===== config.mk =====
export PLATFORM = asap7
export DESIGN_NAME = ipsmacge_txctrl_flat
export DESIGN_NICKNAME = d
export VERILOG_FILES = /design/src/rtl/ipsmacge_txctrl_if.sv /design/src/rtl/ipsmacge_txctrl.sv /design/src/flat_wrapper.sv
export SDC_FILE = /design/constraint.sdc
export NUM_CORES = 1
export LEC_CHECK = 0
export ABC_AREA = 1
export BUFFER_PORTS_ARGS = -buffer_cell BUFx2_ASAP7_75t_R
export CORE_AREA = 1 1 9.6 9.8
export CORNER = TC
export CTS_CLUSTER_DIAMETER = 20
export CTS_CLUSTER_SIZE = 16
export DETAILED_ROUTE_END_ITERATION = 7
export DIE_AREA = 0 0 10.6 10.8
export MAX_ROUTING_LAYER = M5
export PLACE_DENSITY_LB_ADDON = 0.3
export SETUP_SLACK_MARGIN = 5.0
export SLEW_MARGIN = 20
export SYNTH_ARGS = -nofsm -noshare
export SYNTH_HDL_FRONTEND = slang
export SYNTH_SLANG_ARGS = --single-unit

===== constraint.sdc =====
# times in ps, capacitances in fF
create_clock -name txclk -period 300 [get_ports txclk]
set_input_delay 75 -clock txclk [delete_from_list [all_inputs] [get_ports txclk]]
set_output_delay 75 -clock txclk [all_outputs]
set_load 10 [all_outputs]

===== src/rtl/ipsmacge_txctrl_if.sv =====
// FIFO-side and insert-stage-side signals of the GE MAC TX framing controller.
// master = the controller itself, slave = its environment (FIFO + insert stage + CPU).
interface ipsmacge_txctrl_if #(
  parameter int DAT_DW = 8,
  parameter int CNT_DW = 6,
  parameter int STT_DW = 4
);
  logic              pena;
  logic              uptxen;
  logic              spdstable;
  logic              ifrmrdy;
  logic [DAT_DW-1:0] ifdat;
  logic              ifeop;
  logic              iferr;
  logic              ofrd;
  logic [STT_DW-1:0] osttm;
  logic [CNT_DW-1:0] ocnt;
  logic              osfd;
  logic [DAT_DW-1:0] odat;
  logic              oerr;
  logic              ocrcclr;
  logic              ocrcen;

  modport master (
    input  pena, uptxen, spdstable, ifrmrdy, ifdat, ifeop, iferr,
    output ofrd, osttm, ocnt, osfd, odat, oerr, ocrcclr, ocrcen
  );
  modport slave (
    output pena, uptxen, spdstable, ifrmrdy, ifdat, ifeop, iferr,
    input  ofrd, osttm, ocnt, osfd, odat, oerr, ocrcclr, ocrcen
  );
endinterface


===== src/rtl/ipsmacge_txctrl.sv =====
// GE MAC transmit framing controller: sequences gap/preamble/payload/pad/FCS byte slots
// for the TX insert stage, pops the show-ahead TX frame FIFO and steers the CRC generator.
module ipsmacge_txctrl #(
  parameter int DAT_DW  = 8,
  parameter int CNT_DW  = 6,
  parameter int STT_DW  = 4,
  parameter int IPG_LEN = 12,
  parameter int PRM_LEN = 8,
  parameter int MIN_LEN = 60
) (
  input logic               txclk,
  input logic               txrst,
  ipsmacge_txctrl_if.master bus
);
  typedef enum logic [STT_DW-1:0] {
    IGAP = STT_DW'(0), IRDY = STT_DW'(1), IPRM = STT_DW'(2), IPAY = STT_DW'(3),
    IFCS = STT_DW'(4), IFCE = STT_DW'(5), IPAD = STT_DW'(7), IDIS = STT_DW'(8)
  } stt_e;

  // One byte slot as presented to the insert stage.
  typedef struct packed {
    logic [STT_DW-1:0] stt;
    logic [CNT_DW-1:0] cnt;
    logic              sfd;
    logic [DAT_DW-1:0] dat;
    logic              err;
    logic              crcclr;
    logic              crcen;
  } slot_t;

  localparam logic [CNT_DW-1:0] CNT_MAX  = '1;
  localparam logic [CNT_DW-1:0] IPG_LAST = CNT_DW'(IPG_LEN - 1);
  localparam logic [CNT_DW-1:0] PRM_LAST = CNT_DW'(PRM_LEN - 1);
  localparam logic [CNT_DW-1:0] PAD_LAST = CNT_DW'(MIN_LEN - 1);
  localparam logic [CNT_DW-1:0] FCS_LAST = CNT_DW'(3);
  localparam slot_t SLOT_DIS = '{stt: IDIS, default: '0};

  stt_e              stt_q, stt_d, fcs_stt;
  logic [CNT_DW-1:0] cnt_q, cnt_d, cnt_inc;
  logic              flush_q, flush_d;
  logic              errl_q, errl_d;
  slot_t             slot_q, slot_d, cur;
  logic              dis, pop, ofrd;

  always_comb begin
    dis     = !bus.uptxen || !bus.spdstable;
    cnt_inc = (cnt_q == CNT_MAX) ? cnt_q : cnt_q + 1'b1;
    // A disable in the same slot as a payload pop wins, so that byte stays for the flush.
    pop     = bus.pena && !dis && (stt_q == IPAY);
    ofrd    = pop || (flush_q && bus.ifrmrdy);

    flush_d = flush_q;
    if (flush_q && bus.ifrmrdy && bus.ifeop) flush_d = 1'b0;
    if (dis && stt_q == IPAY)                flush_d = 1'b1;

    cur     = '0;
    cur.stt = stt_q;
    cur.cnt = cnt_q;
    case (stt_q)
      IPRM: begin
        cur.crcclr = 1'b1;
        cur.sfd    = (cnt_q == PRM_LAST);
      end
      IPAY: begin
        cur.dat   = bus.ifdat;
        cur.err   = bus.iferr;
        cur.crcen = 1'b1;
      end
      IPAD:    cur.crcen = 1'b1;
      default: ;
    endcase
    if (dis) cur = SLOT_DIS;
    slot_d = bus.pena ? cur : slot_q;

    stt_d  = stt_q;
    cnt_d  = cnt_q;
    errl_d = errl_q;
    if (pop) errl_d = errl_q | bus.iferr;
    fcs_stt = errl_d ? IFCE : IFCS;

    if (dis) begin
      stt_d = IDIS;
      cnt_d = '0;
    end else if (bus.pena) begin
      case (stt_q)
        IDIS: if (!flush_q) begin stt_d = IGAP; cnt_d = '0; end
        IGAP: if (cnt_q == IPG_LAST) begin stt_d = IRDY; cnt_d = '0; end
              else cnt_d = cnt_inc;
        IRDY: if (bus.ifrmrdy) begin stt_d = IPRM; cnt_d = '0; end
        IPRM: if (cnt_q == PRM_LAST) begin stt_d = IPAY; cnt_d = '0; errl_d = 1'b0; end
              else cnt_d = cnt_inc;
        IPAY: if (bus.ifeop) begin
                if (cnt_q < PAD_LAST) begin stt_d = IPAD; cnt_d = cnt_inc; end
                else begin stt_d = fcs_stt; cnt_d = '0; end
              end else cnt_d = cnt_inc;
        IPAD: if (cnt_q == PAD_LAST) begin stt_d = fcs_stt; cnt_d = '0; end
              else cnt_d = cnt_inc;
        IFCS, IFCE: if (cnt_q == FCS_LAST) begin stt_d = IGAP; cnt_d = '0; end
                    else cnt_d = cnt_inc;
        default: begin stt_d = IDIS; cnt_d = '0; end
      endcase
    end
  end

  always_ff @(posedge txclk) begin
    if (txrst) begin
      stt_q   <= IDIS;
      cnt_q   <= '0;
      flush_q <= 1'b0;
      errl_q  <= 1'b0;
      slot_q  <= SLOT_DIS;
    end else begin
      stt_q   <= stt_d;
      cnt_q   <= cnt_d;
      flush_q <= flush_d;
      errl_q  <= errl_d;
      slot_q  <= slot_d;
    end
  end

  assign bus.ofrd    = ofrd;
  assign bus.osttm   = slot_q.stt;
  assign bus.ocnt    = slot_q.cnt;
  assign bus.osfd    = slot_q.sfd;
  assign bus.odat    = slot_q.dat;
  assign bus.oerr    = slot_q.err;
  assign bus.ocrcclr = slot_q.crcclr;
  assign bus.ocrcen  = slot_q.crcen;
endmodule


===== src/flat_wrapper.sv =====
// flat-port wrapper written by rule: the top's interface ports become plain ports
module ipsmacge_txctrl_flat 
#(
  parameter int DAT_DW  = 8,
  parameter int CNT_DW  = 6,
  parameter int STT_DW  = 4,
  parameter int IPG_LEN = 12,
  parameter int PRM_LEN = 8,
  parameter int MIN_LEN = 60
)
  (txclk, txrst, bus_pena, bus_uptxen, bus_spdstable, bus_ifrmrdy, bus_ifdat, bus_ifeop, bus_iferr, bus_ofrd, bus_osttm, bus_ocnt, bus_osfd, bus_odat, bus_oerr, bus_ocrcclr, bus_ocrcen);
  ipsmacge_txctrl_if #(.DAT_DW(DAT_DW), .CNT_DW(CNT_DW), .STT_DW(STT_DW)) bus_i ();
  input logic txclk;
  input logic txrst;
  input wire logic [$bits(bus_i.pena)-1:0] bus_pena;
  input wire logic [$bits(bus_i.uptxen)-1:0] bus_uptxen;
  input wire logic [$bits(bus_i.spdstable)-1:0] bus_spdstable;
  input wire logic [$bits(bus_i.ifrmrdy)-1:0] bus_ifrmrdy;
  input wire logic [$bits(bus_i.ifdat)-1:0] bus_ifdat;
  input wire logic [$bits(bus_i.ifeop)-1:0] bus_ifeop;
  input wire logic [$bits(bus_i.iferr)-1:0] bus_iferr;
  output wire logic [$bits(bus_i.ofrd)-1:0] bus_ofrd;
  output wire logic [$bits(bus_i.osttm)-1:0] bus_osttm;
  output wire logic [$bits(bus_i.ocnt)-1:0] bus_ocnt;
  output wire logic [$bits(bus_i.osfd)-1:0] bus_osfd;
  output wire logic [$bits(bus_i.odat)-1:0] bus_odat;
  output wire logic [$bits(bus_i.oerr)-1:0] bus_oerr;
  output wire logic [$bits(bus_i.ocrcclr)-1:0] bus_ocrcclr;
  output wire logic [$bits(bus_i.ocrcen)-1:0] bus_ocrcen;
  assign bus_i.pena = bus_pena;
  assign bus_i.uptxen = bus_uptxen;
  assign bus_i.spdstable = bus_spdstable;
  assign bus_i.ifrmrdy = bus_ifrmrdy;
  assign bus_i.ifdat = bus_ifdat;
  assign bus_i.ifeop = bus_ifeop;
  assign bus_i.iferr = bus_iferr;
  assign bus_ofrd = bus_i.ofrd;
  assign bus_osttm = bus_i.osttm;
  assign bus_ocnt = bus_i.ocnt;
  assign bus_osfd = bus_i.osfd;
  assign bus_odat = bus_i.odat;
  assign bus_oerr = bus_i.oerr;
  assign bus_ocrcclr = bus_i.ocrcclr;
  assign bus_ocrcen = bus_i.ocrcen;
  ipsmacge_txctrl #(.DAT_DW(DAT_DW), .CNT_DW(CNT_DW), .STT_DW(STT_DW), .IPG_LEN(IPG_LEN), .PRM_LEN(PRM_LEN), .MIN_LEN(MIN_LEN)) u_core (.txclk(txclk), .txrst(txrst), .bus(bus_i));
endmodule

== Word level (Yosys, flattened, before mapping) ==
Index checks and enable logic that the tools add are counted.
Storage, ports and cells
  flip-flop bits (word level): 34
  RAM bits: 0
  memories kept: 0
  bits in latches: 0
  memory bits (read-only): 0
Operators by class
  shift operators: 0
  multiply operators: 0
  magnitude comparators: 1
  muxes and demuxes: 32
  divide/modulo/power cells: 0
  reductions and logical operators: 17
  add/sub/neg operators: 1
  eq/ne operators: 19
  bitwise logic cells: 1
Operator list (number)
  $mux 6: 9
  $pmux 6 s7: 1
  $mux 4: 8
  $pmux 4 s7: 1
  $mux 22: 1
  $eq 4x3->1 const B: 3
  $eq 6x6->1 const B: 2
  $mux 1: 11
  $mux 9: 1
  $eq 4x2->1 const B: 2
  $ne 2x1->1 const B: 4
  $reduce_and 8->1: 1
  $add 6x1->6 const B: 1
  $eq 6x2->1 const B: 1
  $eq 6x3->1 const B: 1
  $eq 6x4->1 const B: 1
  $lt 6x6->1 const B: 1
  $ne 2x2->1 const B: 3
  $reduce_or 2->1: 3
  $logic_and 1x1->1: 5
  $eq 4x1->1 const B: 1
  $eq 4x4->1 const B: 1
  $logic_not 4->1: 1
  $logic_not 1->1: 3
  other kinds (4): 5

== Longest topological paths before layout ==
Gate-level depths: netlist of the first run.
  depth in word-level cells: 10
  depth in mapped cells: 10
  mapped depth without buffers: 9

== Least setup slack after synthesis of the first run ==
OpenSTA, ideal clock, no wires.
  kind: in2out
  from: in bus_pena
  to: out bus_ofrd
  cell stages on the path: 4
  required time: 225.0 ps
  path slack: -8.1 ps
  arrival: 233.1 ps
  cell sequence: BUFx3 AND3x1 AND2x2 AO21x1
Between the ends
  longest elaborated chain between the ends: 3
Ends and longest elaborated chain
  start: declaration: line flat_wrapper.sv:15  | input wire logic [$bits(bus_i.pena)-1:0] bus_pena;
  $logic_and 1x1->1 (2 in a row): line ipsmacge_txctrl.sv:49  | pop = bus.pena && !dis && (stt_q == IPAY);
  $logic_or 1x1->1: line ipsmacge_txctrl.sv:50  | ofrd = pop || (flush_q && bus.ifrmrdy);
  end: declaration: line flat_wrapper.sv:22  | output wire logic [$bits(bus_i.ofrd)-1:0] bus_ofrd;
No other way between the ends.

== Final worst setup path of the first run ==
  from: reg u_core.stt_q[1]
  to: out bus_ofrd
Between the ends
  longest elaborated chain between the ends: 3
Ends and longest elaborated chain
  start: declaration: line ipsmacge_txctrl.sv:38  | stt_e stt_q, stt_d, fcs_stt;
  start signal: assignment: line ipsmacge_txctrl.sv:113  | stt_q <= stt_d;
  $eq 4x2->1: line ipsmacge_txctrl.sv:49
  $logic_and 1x1->1: line ipsmacge_txctrl.sv:49
  $logic_or 1x1->1: line ipsmacge_txctrl.sv:50
No other way between the ends.

==> results.sh, run 1 <==
export IMPL_status="finished, violations left"
export IMPL_violations="setup timing"
export IMPL_p_comb_share_pct=8.2
export IMPL_grt_pass1_vias=2192
export IMPL_drive_above_1_share_pct=35.9
export IMPL_cts_root_buf="BUFx2"
export IMPL_cp_max_fo=2
export IMPL_p_seq_share_pct=55.8
export IMPL_grt_overflow=0
export IMPL_slew_limit_headroom_pct=77.2
export IMPL_final_min_clock_period_ps=306
export IMPL_htreeDepth=2
export IMPL_slew_viol_final=0
export IMPL_criticalPathCategory="flip-flop to output pin"
export IMPL_fmax_ghz=3.27
export IMPL_cap_viol_max_count=0
export IMPL_dr_total_vias=2210
export IMPL_rows=32
export IMPL_crit_chain="INVx4, NAND2x2, NOR2x2, AND2x4, AO21x2, BUFx6f"
export IMPL_cts_sink_count=34
export IMPL_rsz0062_at_grt="true"
export IMPL_clk_path_buf_depth=2
export IMPL_wl_m2_um=242
export IMPL_leakagePower_nw=37.0
export IMPL_switchingPower_w=0.0000590
export IMPL_grt_pass1_wl_um=1020
export IMPL_dpl_hpwl_um=481
export IMPL_die_area_um2=114
export IMPL_slowest_delay_ps=68
export IMPL_peakVddDrop_mv=1.54
export IMPL_yosys_area_top_type="DFFHQNx1"
export IMPL_clockPowerShare_pct=36.0
export IMPL_post_drt_wl_per_cell_um=1.57
export IMPL_post_route_worst_setup_slack_ps=-6.17
export IMPL_setup_viol=1
export IMPL_synthTopCellsByArea="DFFHQNx1, NAND2x1, NOR2x1, AND2x2, INVx1"
export IMPL_ys_seq_area_share_pct=31.1
export IMPL_initial_utilization_pct=43.3
export IMPL_dr_pass1_iters=3
export IMPL_hold_viol=0
export IMPL_final_cell_area_um2=38.3
export IMPL_gp_congestion=0.563
export IMPL_place_inst=373
export IMPL_place_area_um2=36.8
export IMPL_cp_data_required_time_ps=225
export IMPL_antenna_left=0
export IMPL_ctsHoldBuffers=0
export IMPL_die_height_um=10.8
export IMPL_synth_area_per_cell_um2=0.119
export IMPL_track_usage_pct=9.36
export IMPL_m4_wirelength_um=35
export IMPL_cts_tree="built"
export IMPL_worstMarginPinSlew_ps=72.9
export IMPL_yosysTopAreaCellShare_pct=31.1
export IMPL_end_kind="output pin"
export IMPL_grt_max_degree=23
export IMPL_clock_latency_ps=53
export IMPL_drt_iter0_drc=53
export IMPL_fin_crit_sh_pct=102
export IMPL_diodes=0
export IMPL_cts_buffers=5
export IMPL_clkTransAtPathRegs_ps=32
export IMPL_vias_per_cell=5.71
export IMPL_internal_power_w=0.000180
export IMPL_core_area_um2=73.7
export IMPL_fin_worst_skew_ps=4.75
export IMPL_start_kind="flip-flop"
export IMPL_ios=39
export IMPL_ys_ff_latch=34
export IMPL_synth_distinct_cells=27
export IMPL_netlist_instances=267
export IMPL_syn_num_nets=283
export IMPL_stdcell_count=387
export IMPL_area_delta_synth_final_pct=19.9
export IMPL_fp_dieW_um=10.6
export IMPL_fillCellCount=415
export IMPL_portBuffers=38
export IMPL_swShare_pct=24.7
export IMPL_cp_slowest_cell="DFFHQNx1"
export IMPL_nets=338
export IMPL_syn_area_um2=31.9
export IMPL_p_per_area_mw_per_mm2=6240
export IMPL_m3_length_um=306
export IMPL_fin_util_pct=51.9
export IMPL_ys_warn_count=1
export IMPL_routed_wl_um=609
export IMPL_drcViolationCount=0
export IMPL_worstHoldPathType="input pin to flip-flop"
export IMPL_tns_ps=-6.17
export IMPL_dp_worst_setup_slack_ps=16.9
export IMPL_arrival_ps=231
[cells in the mapped netlist (all sizes together)]
| cell type | count |
|---|---|
| OR4 | 1 |
| AO22 | 8 |
| NOR2 | 35 |
| DFFHQN | 34 |
| AND2 | 25 |
| AOI21 | 15 |
| OA21 | 3 |
| BUF | 12 |
| OAI22 | 1 |
| NOR3 | 8 |
| INV | 45 |
| NAND2 | 41 |
| OR3 | 2 |
| AND3 | 4 |
| AO21 | 12 |
| OAI21 | 11 |
| NAND3 | 7 |
| AO32 | 3 |
[registers in the layout, summed over array words and instances, names as in the netlist]
name,cells
u_core.bus.osttm,4
u_core.bus.ocnt,6
u_core.bus.ocrcen,1
u_core.bus.oerr,1
u_core.cnt_q,6
u_core.bus.odat,8
u_core.bus.ocrcclr,1
u_core.flush_q,1
u_core.stt_q,4
u_core.errl_q,1
u_core.bus.osfd,1
[logic make-up (layout without fill, tap and decap cells)]
family	count (synthesis)	in the layout	share of synthesized area, %
AOI/OAI and AO/OA	53	53	18.6
buffers and inverters	57	113	10.1
DFF	34	34	31.1
and+or+nand+nor	123	123	40.2
[worst max-delay path: cells and delay by family, from the launching register on]
kind	cells	cell delay (ps)
flip-flops	1	68
AO/OA/AOI/OAI	1	26
AND/OR/NAND/NOR	3	49
buffers and inverters	2	35
[layout by cell type, fill, tap and decap left out, drive strengths merged, types with 2 or more instances in the layout]
cell type and instances:
AND3 4, NOR2 35, AO22 8, AND2 25
NAND3 7, INV 45, AOI21 15, NOR3 8
OA21 3, AO21 12, BUF 68, DFFHQN 34
NAND2 41, OAI21 11, AO32 3, OR3 2
[cell type report]
class                           count  area [um^2]  share of cell area [%]
Clock buffer                        8        0.758                    1.98
Inverter                           45         2.07                    5.41
Multi-Input combinational cell    176         18.8                    49.2
Sequential cell                    34         9.91                    25.9
Tap cell                           64         1.87                    4.88
Timing Repair Buffer               60         4.83                    12.6
[power by group through the flow]
stage | Clock, W | Sequential [W] | Combinational (W)
finish | 0.0000860 | 0.000133 | 0.0000196
global route | 0.0000915 | 0.000133 | 0.0000207
CTS | 0.0000876 | 0.000133 | 0.0000197
detailed placement | 0 | 0.000139 | 0.0000195
global placement | 0 | 0.000139 | 0.0000194
floorplan | 0 | 0.000139 | 0.0000130
[timing repair]
action	4_1_cts	5_1_grt
gates cloned	0	0
resized for setup	4	0
pin swaps	2	1
endpoints found under the setup margin	1	7
setup buffers	5	1
[through the flow]
stage / total power [W] / hold slack, ps
after floorplan: 0.000152 / 67.8
after CTS: 0.000241 / 28.2
after global placement: 0.000159 / 65.3
after global routing: 0.000245 / 27.1
after detailed placement: 0.000159 / 66.2
final: 0.000239 / 30.0
[final timing paths]
| check | cells after the start | end | slack, ps | from |
|---|---|---|---|---|
| setup reg to reg | 8 | u_core.cnt_q[4] | 18 | u_core.cnt_q[5] |
| setup / recovery | 6 | bus_ofrd | -6 | u_core.stt_q[1] |
| hold / removal | 2 | u_core.bus.osfd | 30 | txrst |
| hold reg to reg | 3 | u_core.bus.osfd | 64 | u_core.bus.osfd |
[routing by layer]
layer / up-vias / part of all wire [%] / track usage (%)
M1: 943 / - / -
M2: 1164 / 40 / 15.2
M3: 75 / 50 / 15.0
M4: 28 / 5.7 / 2.00
M5: 0 / 3.9 / 2.68
M6: 0 / 0 / -
M7: - / 0 / -
No activity file was read; power rests on OpenSTA's default activity.
==> run 2, diff against run 1 <==
--- a/config.mk
+++ b/config.mk
@@ -7,12 +7,12 @@
 export LEC_CHECK = 0
 export ABC_AREA = 1
 export BUFFER_PORTS_ARGS = -buffer_cell BUFx2_ASAP7_75t_R
-export CORE_AREA = 1 1 9.6 9.8
+export CORE_AREA = 1 1 9.3 9.5
 export CORNER = TC
 export CTS_CLUSTER_DIAMETER = 20
 export CTS_CLUSTER_SIZE = 16
 export DETAILED_ROUTE_END_ITERATION = 7
-export DIE_AREA = 0 0 10.6 10.8
+export DIE_AREA = 0 0 10.3 10.5
 export MAX_ROUTING_LAYER = M5
 export PLACE_DENSITY_LB_ADDON = 0.3
 export SETUP_SLACK_MARGIN = 5.0
==> run 2 against run 1 <==
Net effect: the run still ends with setup timing unresolved; register-to-register slack barely moved; die area down 5.5%; clock power is essentially flat; core utilization grew 3.5 points; final cell count shrank 0.26%; largest power group unchanged; global-route usage about the same; critical path type unchanged; combinational power is essentially flat; highest routed layer unchanged; via count up 2.5%; total power about the same.
==> results.sh, run 2 (same netlist as run 1, synthesis figures left out) <==
export IMPL_status="finished, violations left"
export IMPL_violations="setup timing"
export IMPL_ctsHoldBuffers=0
export IMPL_grt_busiest_layer="M2"
export IMPL_p_seq_share_pct=55.7
export IMPL_final_cell_mix="BUFx2, INVx1, DFFHQNx1"
export IMPL_initial_utilization_pct=46.1
export IMPL_cap_viol_max_count=0
export IMPL_m3_usage_pct=14.8
export IMPL_routed_wl_um=603
export IMPL_m3_length_um=293
export IMPL_htreeDepth=2
export IMPL_cts_buffers=5
export IMPL_peakVddDrop_mv=1.88
export IMPL_cp_max_fo=2
export IMPL_clkTransAtPathRegs_ps=34
export IMPL_die_height_um=10.5
export IMPL_fin_crit_sh_pct=103
export IMPL_antenna_left=0
export IMPL_final_common_cell="BUFx2"
export IMPL_track_usage_pct=9.34
export IMPL_drive_above_1_share_pct=36.1
export IMPL_die_area_um2=108
export IMPL_clk_path_buf_depth=2
export IMPL_final_min_clock_period_ps=309
export IMPL_worstMarginPinSlew_ps=72.6
export IMPL_worstHoldPathType="input pin to flip-flop"
export IMPL_grt_pass1_vias=2211
export IMPL_cts_tree="built"
export IMPL_internal_power_w=0.000180
export IMPL_dr_pass1_iters=2
export IMPL_drt_iter0_drc=40
export IMPL_portBuffers=38
export IMPL_cts_sink_count=34
export IMPL_hold_viol=0
export IMPL_vias_per_cell=5.87
export IMPL_grt_overflow=0
export IMPL_slew_viol_final=0
export IMPL_fillCellCount=389
export IMPL_cp_startpoint="u_core.stt_q[1]"
export IMPL_arrival_ps=234
export IMPL_dp_worst_setup_slack_ps=22.2
export IMPL_clock_latency_ps=53
export IMPL_gp_congestion=0.565
export IMPL_rows=31
export IMPL_end_kind="output pin"
export IMPL_post_route_worst_setup_slack_ps=-9.45
export IMPL_p_per_area_mw_per_mm2=6240
export IMPL_worstHoldStart="txrst"
export IMPL_diodes=0
export IMPL_fp_dieW_um=10.3
export IMPL_core_area_um2=69.2
export IMPL_rsz0062_at_grt="true"
export IMPL_grt_use_m2_pct=15.7
export IMPL_area_delta_synth_final_pct=20.0
export IMPL_cp_data_required_time_ps=225
export IMPL_swShare_pct=24.7
export IMPL_ios=39
export IMPL_grt_pass1_wl_um=1010
export IMPL_m4_wirelength_um=48
export IMPL_fin_worst_skew_ps=5.51
export IMPL_r2r_start="u_core.cnt_q[5]"
export IMPL_fmax_ghz=3.23
export IMPL_use_m4_pct=2.13
export IMPL_dr_total_vias=2265
export IMPL_p_comb_share_pct=8.2
export IMPL_nets=339
export IMPL_start_kind="flip-flop"
export IMPL_leakagePower_nw=37.2
export IMPL_dpl_hpwl_um=473
export IMPL_setup_viol=1
export IMPL_clockPowerShare_pct=36.1
export IMPL_largest_reg_flops=8
export IMPL_slew_limit_headroom_pct=77.3
export IMPL_grt_max_degree=23
export IMPL_cts_root_buf="BUFx2"
export IMPL_fin_util_pct=55.4
export IMPL_drcViolationCount=0
export IMPL_wl_m2_um=244
export IMPL_switchingPower_w=0.0000592
export IMPL_criticalPathCategory="flip-flop to output pin"
export IMPL_post_drt_wl_per_cell_um=1.56
==> run 2: metrics by stage <==
step           hold WS (ps)  area (um^2)  TNS (ps)  total power (W)  std cells
5_1_grt                27.2         38.3     -18.3         0.000245        386
4_1_cts                28.9         38.1     -11.3         0.000240        384
3_3_place_gp           65.5         36.7         0         0.000159        370
3_5_place_dp           66.0         36.7         0         0.000159        370
6_report               30.0         38.3     -9.45         0.000239        386
2_1_floorplan          67.8         31.9         0         0.000152        267
==> run 2: what timing repair did <==
action / 4_1_cts / 5_1_grt
endpoints found under the setup margin: 1 / 4
gates resized for setup: 4 / 0
pin swaps: 2 / 1
setup buffers: 6 / 2
endpoints found under the hold margin: 0 / 0
==> run 2: path summary, 6_finish.rpt <==
check / slack, ps / to / cells after the start
max: -9 / bus_ofrd / 6
min: 30 / u_core.bus.osfd / 2
max reg2reg: 20 / u_core.cnt_q[4] / 8
min reg2reg: 65 / u_core.bus.osfd / 3
==> run 2: area by class of cell <==
cell class                 instances  area (um^2)  area share (%)
timing repair buffer              61         4.91            12.8
clock buffer                       8        0.758            1.98
tap                               62         1.81            4.72
inverter                          45         2.07            5.41
sequential                        34         9.91            25.9
multi-input combinational        176         18.8            49.2
==> run 2: power by group through the flow <==
stage / clock network [W] / logic, W / registers, W
4_1_cts: 0.0000875 / 0.0000196 / 0.000133
5_1_grt: 0.0000916 / 0.0000206 / 0.000133
6_report: 0.0000862 / 0.0000196 / 0.000133
2_1_floorplan: 0 / 0.0000130 / 0.000139
3_5_place_dp: 0 / 0.0000194 / 0.000139
3_3_place_gp: 0 / 0.0000193 / 0.000139
==> run 2: worst max-delay path, cell delays in order, from the launching register on <==
cell and delay, ps:
DFFHQNx1 69, INVx4 13, NAND2x2 15, NOR2x2 13, AND2x4 20, AO21x2 25
BUFx6f 22
==> run 2: layer usage <==
layer  vias to the layer above  part of all wire, %
M7                           -                    0
M5                           0                  2.7
M1                         945                    -
M4                          25                  8.0
M6                           0                    0
M3                         109                   49
M2                        1186                   40
==> run 3, diff against run 2 <==
--- a/config.mk
+++ b/config.mk
@@ -5,14 +5,13 @@
 export SDC_FILE = /design/constraint.sdc
 export NUM_CORES = 1
 export LEC_CHECK = 0
-export ABC_AREA = 1
 export BUFFER_PORTS_ARGS = -buffer_cell BUFx2_ASAP7_75t_R
-export CORE_AREA = 1 1 9.3 9.5
+export CORE_AREA = 1 1 8.8 9
 export CORNER = TC
 export CTS_CLUSTER_DIAMETER = 20
 export CTS_CLUSTER_SIZE = 16
 export DETAILED_ROUTE_END_ITERATION = 7
-export DIE_AREA = 0 0 10.3 10.5
+export DIE_AREA = 0 0 9.8 10
 export MAX_ROUTING_LAYER = M5
 export PLACE_DENSITY_LB_ADDON = 0.3
 export SETUP_SLACK_MARGIN = 5.0
==> run 3 against run 2 <==
Net effect: the flow still finishes with violations (setup timing); worst hold slack better by 9.8 ps; sequential share of layout area increased by 2.8 points; clock skew down 1.5 ps; critical endpoint unchanged; largest cell class unchanged.
==> results.sh, run 3 <==
export IMPL_total_power_w=0.000247
export IMPL_yosys_area_top_type="DFFHQNx1"
export IMPL_antenna_left=0
export IMPL_async_flop_share_pct=0
export IMPL_cap_viol_max_count=0
export IMPL_criticalPathCategory="flip-flop to output pin"
export IMPL_cts_sink_count=34
export IMPL_netlist_instances=218
export IMPL_cp_data_required_time_ps=225
export IMPL_cts_tree="built"
export IMPL_start_kind="flip-flop"
export IMPL_grt_overflow=0
export IMPL_synth_distinct_cells=34
export IMPL_leakagePower_nw=34.4
export IMPL_nets=288
export IMPL_clkTransAtPathRegs_ps=32
export IMPL_syn_num_nets=234
export IMPL_ios=39
export IMPL_cp_max_fo=5
export IMPL_slew_limit_headroom_pct=76.4
export IMPL_routed_wl_um=523
export IMPL_die_area_um2=98.0
export IMPL_peakVddDrop_mv=1.45
export IMPL_synth_common_cells="INVx1, DFFHQNx1, NOR2x1"
export IMPL_hold_depth=3
export IMPL_drt_iter0_drc=51
export IMPL_m4_wirelength_um=46
export IMPL_dr_pass1_iters=2
export IMPL_dr_total_vias=2099
export IMPL_gp_congestion=0.511
export IMPL_grt_max_degree=21
export IMPL_core_area_um2=60.5
export IMPL_final_common_cell="BUFx2"
export IMPL_clock_latency_ps=52
export IMPL_ys_ff_latch=34
export IMPL_area_delta_synth_final_pct=22.1
export IMPL_track_usage_pct=9.06
export IMPL_htreeDepth=2
export IMPL_place_area_um2=33.3
export IMPL_drive_above_1_share_pct=44.9
export IMPL_hold_viol=0
export IMPL_yosysTopAreaCellShare_pct=35.0
export IMPL_synth_most_common_cell="INVx1"
export IMPL_largest_reg_flops=8
export IMPL_diodes=0
export IMPL_p_per_area_mw_per_mm2=7150
export IMPL_syn_area_um2=28.3
export IMPL_violations="setup timing"
export IMPL_m3_length_um=246
export IMPL_post_route_worst_setup_slack_ps=-8.04
export IMPL_ys_seq_area_share_pct=35.0
export IMPL_clk_path_buf_depth=2
export IMPL_fp_dieW_um=9.80
export IMPL_rows=29
export IMPL_grt_pass1_wl_um=901
export IMPL_final_cell_mix="BUFx2, INVx1, DFFHQNx1"
export IMPL_final_cell_area_um2=34.6
export IMPL_synthTopCellsByArea="DFFHQNx1, AOI22x1, NOR2x1, OA31x2, INVx1"
export IMPL_cts_buffers=5
export IMPL_cp_startpoint="u_core.stt_q[0]"
export IMPL_end_kind="output pin"
export IMPL_worstMarginPinSlew_ps=75.6
export IMPL_post_drt_wl_per_cell_um=1.58
export IMPL_vias_per_cell=6.36
export IMPL_wl_m2_um=211
export IMPL_portBuffers=38
export IMPL_synth_area_per_cell_um2=0.130
export IMPL_cts_root_buf="BUFx2"
export IMPL_synthFlopType="DFFHQNx1"
export IMPL_slew_viol_final=0
export IMPL_ctsHoldBuffers=0
export IMPL_rsz0062_at_grt="true"
export IMPL_status="finished, violations left"
export IMPL_drcViolationCount=0
export IMPL_dpl_hpwl_um=401
export IMPL_initial_utilization_pct=46.9
export IMPL_r2r_start="u_core.cnt_q[1]"
export IMPL_setup_viol=1
export IMPL_holdWs_ps=39.8
export IMPL_final_min_clock_period_ps=308
export IMPL_worst_r2r_path_depth=6
export IMPL_fin_crit_sh_pct=103
export IMPL_die_height_um=10
export IMPL_ys_warn_count=1
export IMPL_fmax_ghz=3.25
export IMPL_arrival_ps=233
export IMPL_grt_pass1_vias=1977
export IMPL_worstHoldPathType="input pin to flip-flop"
export IMPL_fin_worst_skew_ps=4.06
export IMPL_dp_worst_setup_slack_ps=2.02
export IMPL_worstHoldStart="bus_ifdat[4]"
==> run 3: cell families after synthesis <==
logic type	after synthesis	synth area share, %
AOI/OAI and AO/OA	56	27.5
DFF	34	35.0
and+or+nand+nor	75	26.1
xor gates and xnor gates	1	0.566
buffers and inverters	52	10.9
==> run 3: routing by layer <==
metal / vias to the layer above / global-route usage (%) / share of wire (%)
M6: 0 / - / 0
M2: 1091 / 15.8 / 40
M3: 122 / 13.5 / 47
M4: 23 / 2.30 / 8.8
M5: 0 / 2.23 / 3.4
M1: 863 / - / -
M7: - / - / 0
==> run 3: cell type report <==
type                            instances  area (um^2)
Timing Repair Buffer                   62         5.03
Fill cell                             328         25.9
Tap cell                               58         1.69
Multi-Input combinational cell        132         15.5
Sequential cell                        34         9.91
Inverter                               37         1.65
Clock buffer                            7        0.773
==> run 3: path summary, 6_finish.rpt <==
| kind | end | slack (ps) |
|---|---|---|
| worst max register to register | u_core.stt_q[2] | 15 |
| worst min register to register | u_core.bus.osttm[2] | 63 |
| worst min-delay path | u_core.bus.odat[4] | 40 |
| worst max-delay path | bus_ofrd | -8 |
==> run 3: power breakdown <==
group | switching, W | internal, W
Combinational | 0.0000138 | 0.00000949
Clock | 0.0000450 | 0.0000448
Sequential | 0.000000439 | 0.000134
==> run 3: metrics by stage <==
stage	cells	TNS, ps	utilization, %
after detailed placement	319	0	55.1
after CTS	328	-11.2	56.9
final	330	-8.04	57.2
after global routing	330	-18.7	57.2
after global placement	319	0	55.1
after floorplan	218	-2.00	-
==> run 3: repair_timing <==
| action | CTS | global route |
|---|---|---|
| pin swaps | 2 | 3 |
| endpoints found under the setup margin | 1 | 9 |
| endpoints found under the hold margin | 0 | 0 |
| resized for setup | 4 | 2 |
| setup buffers | 2 | 2 |
==> run 3: worst max-delay path, stage by stage (launching register included) <==
cell	delay (ps)
DFFHQNx1	66
NOR2x2	22
AND3x1	22
AND2x2	21
AO21x2	26
BUFx6f	23
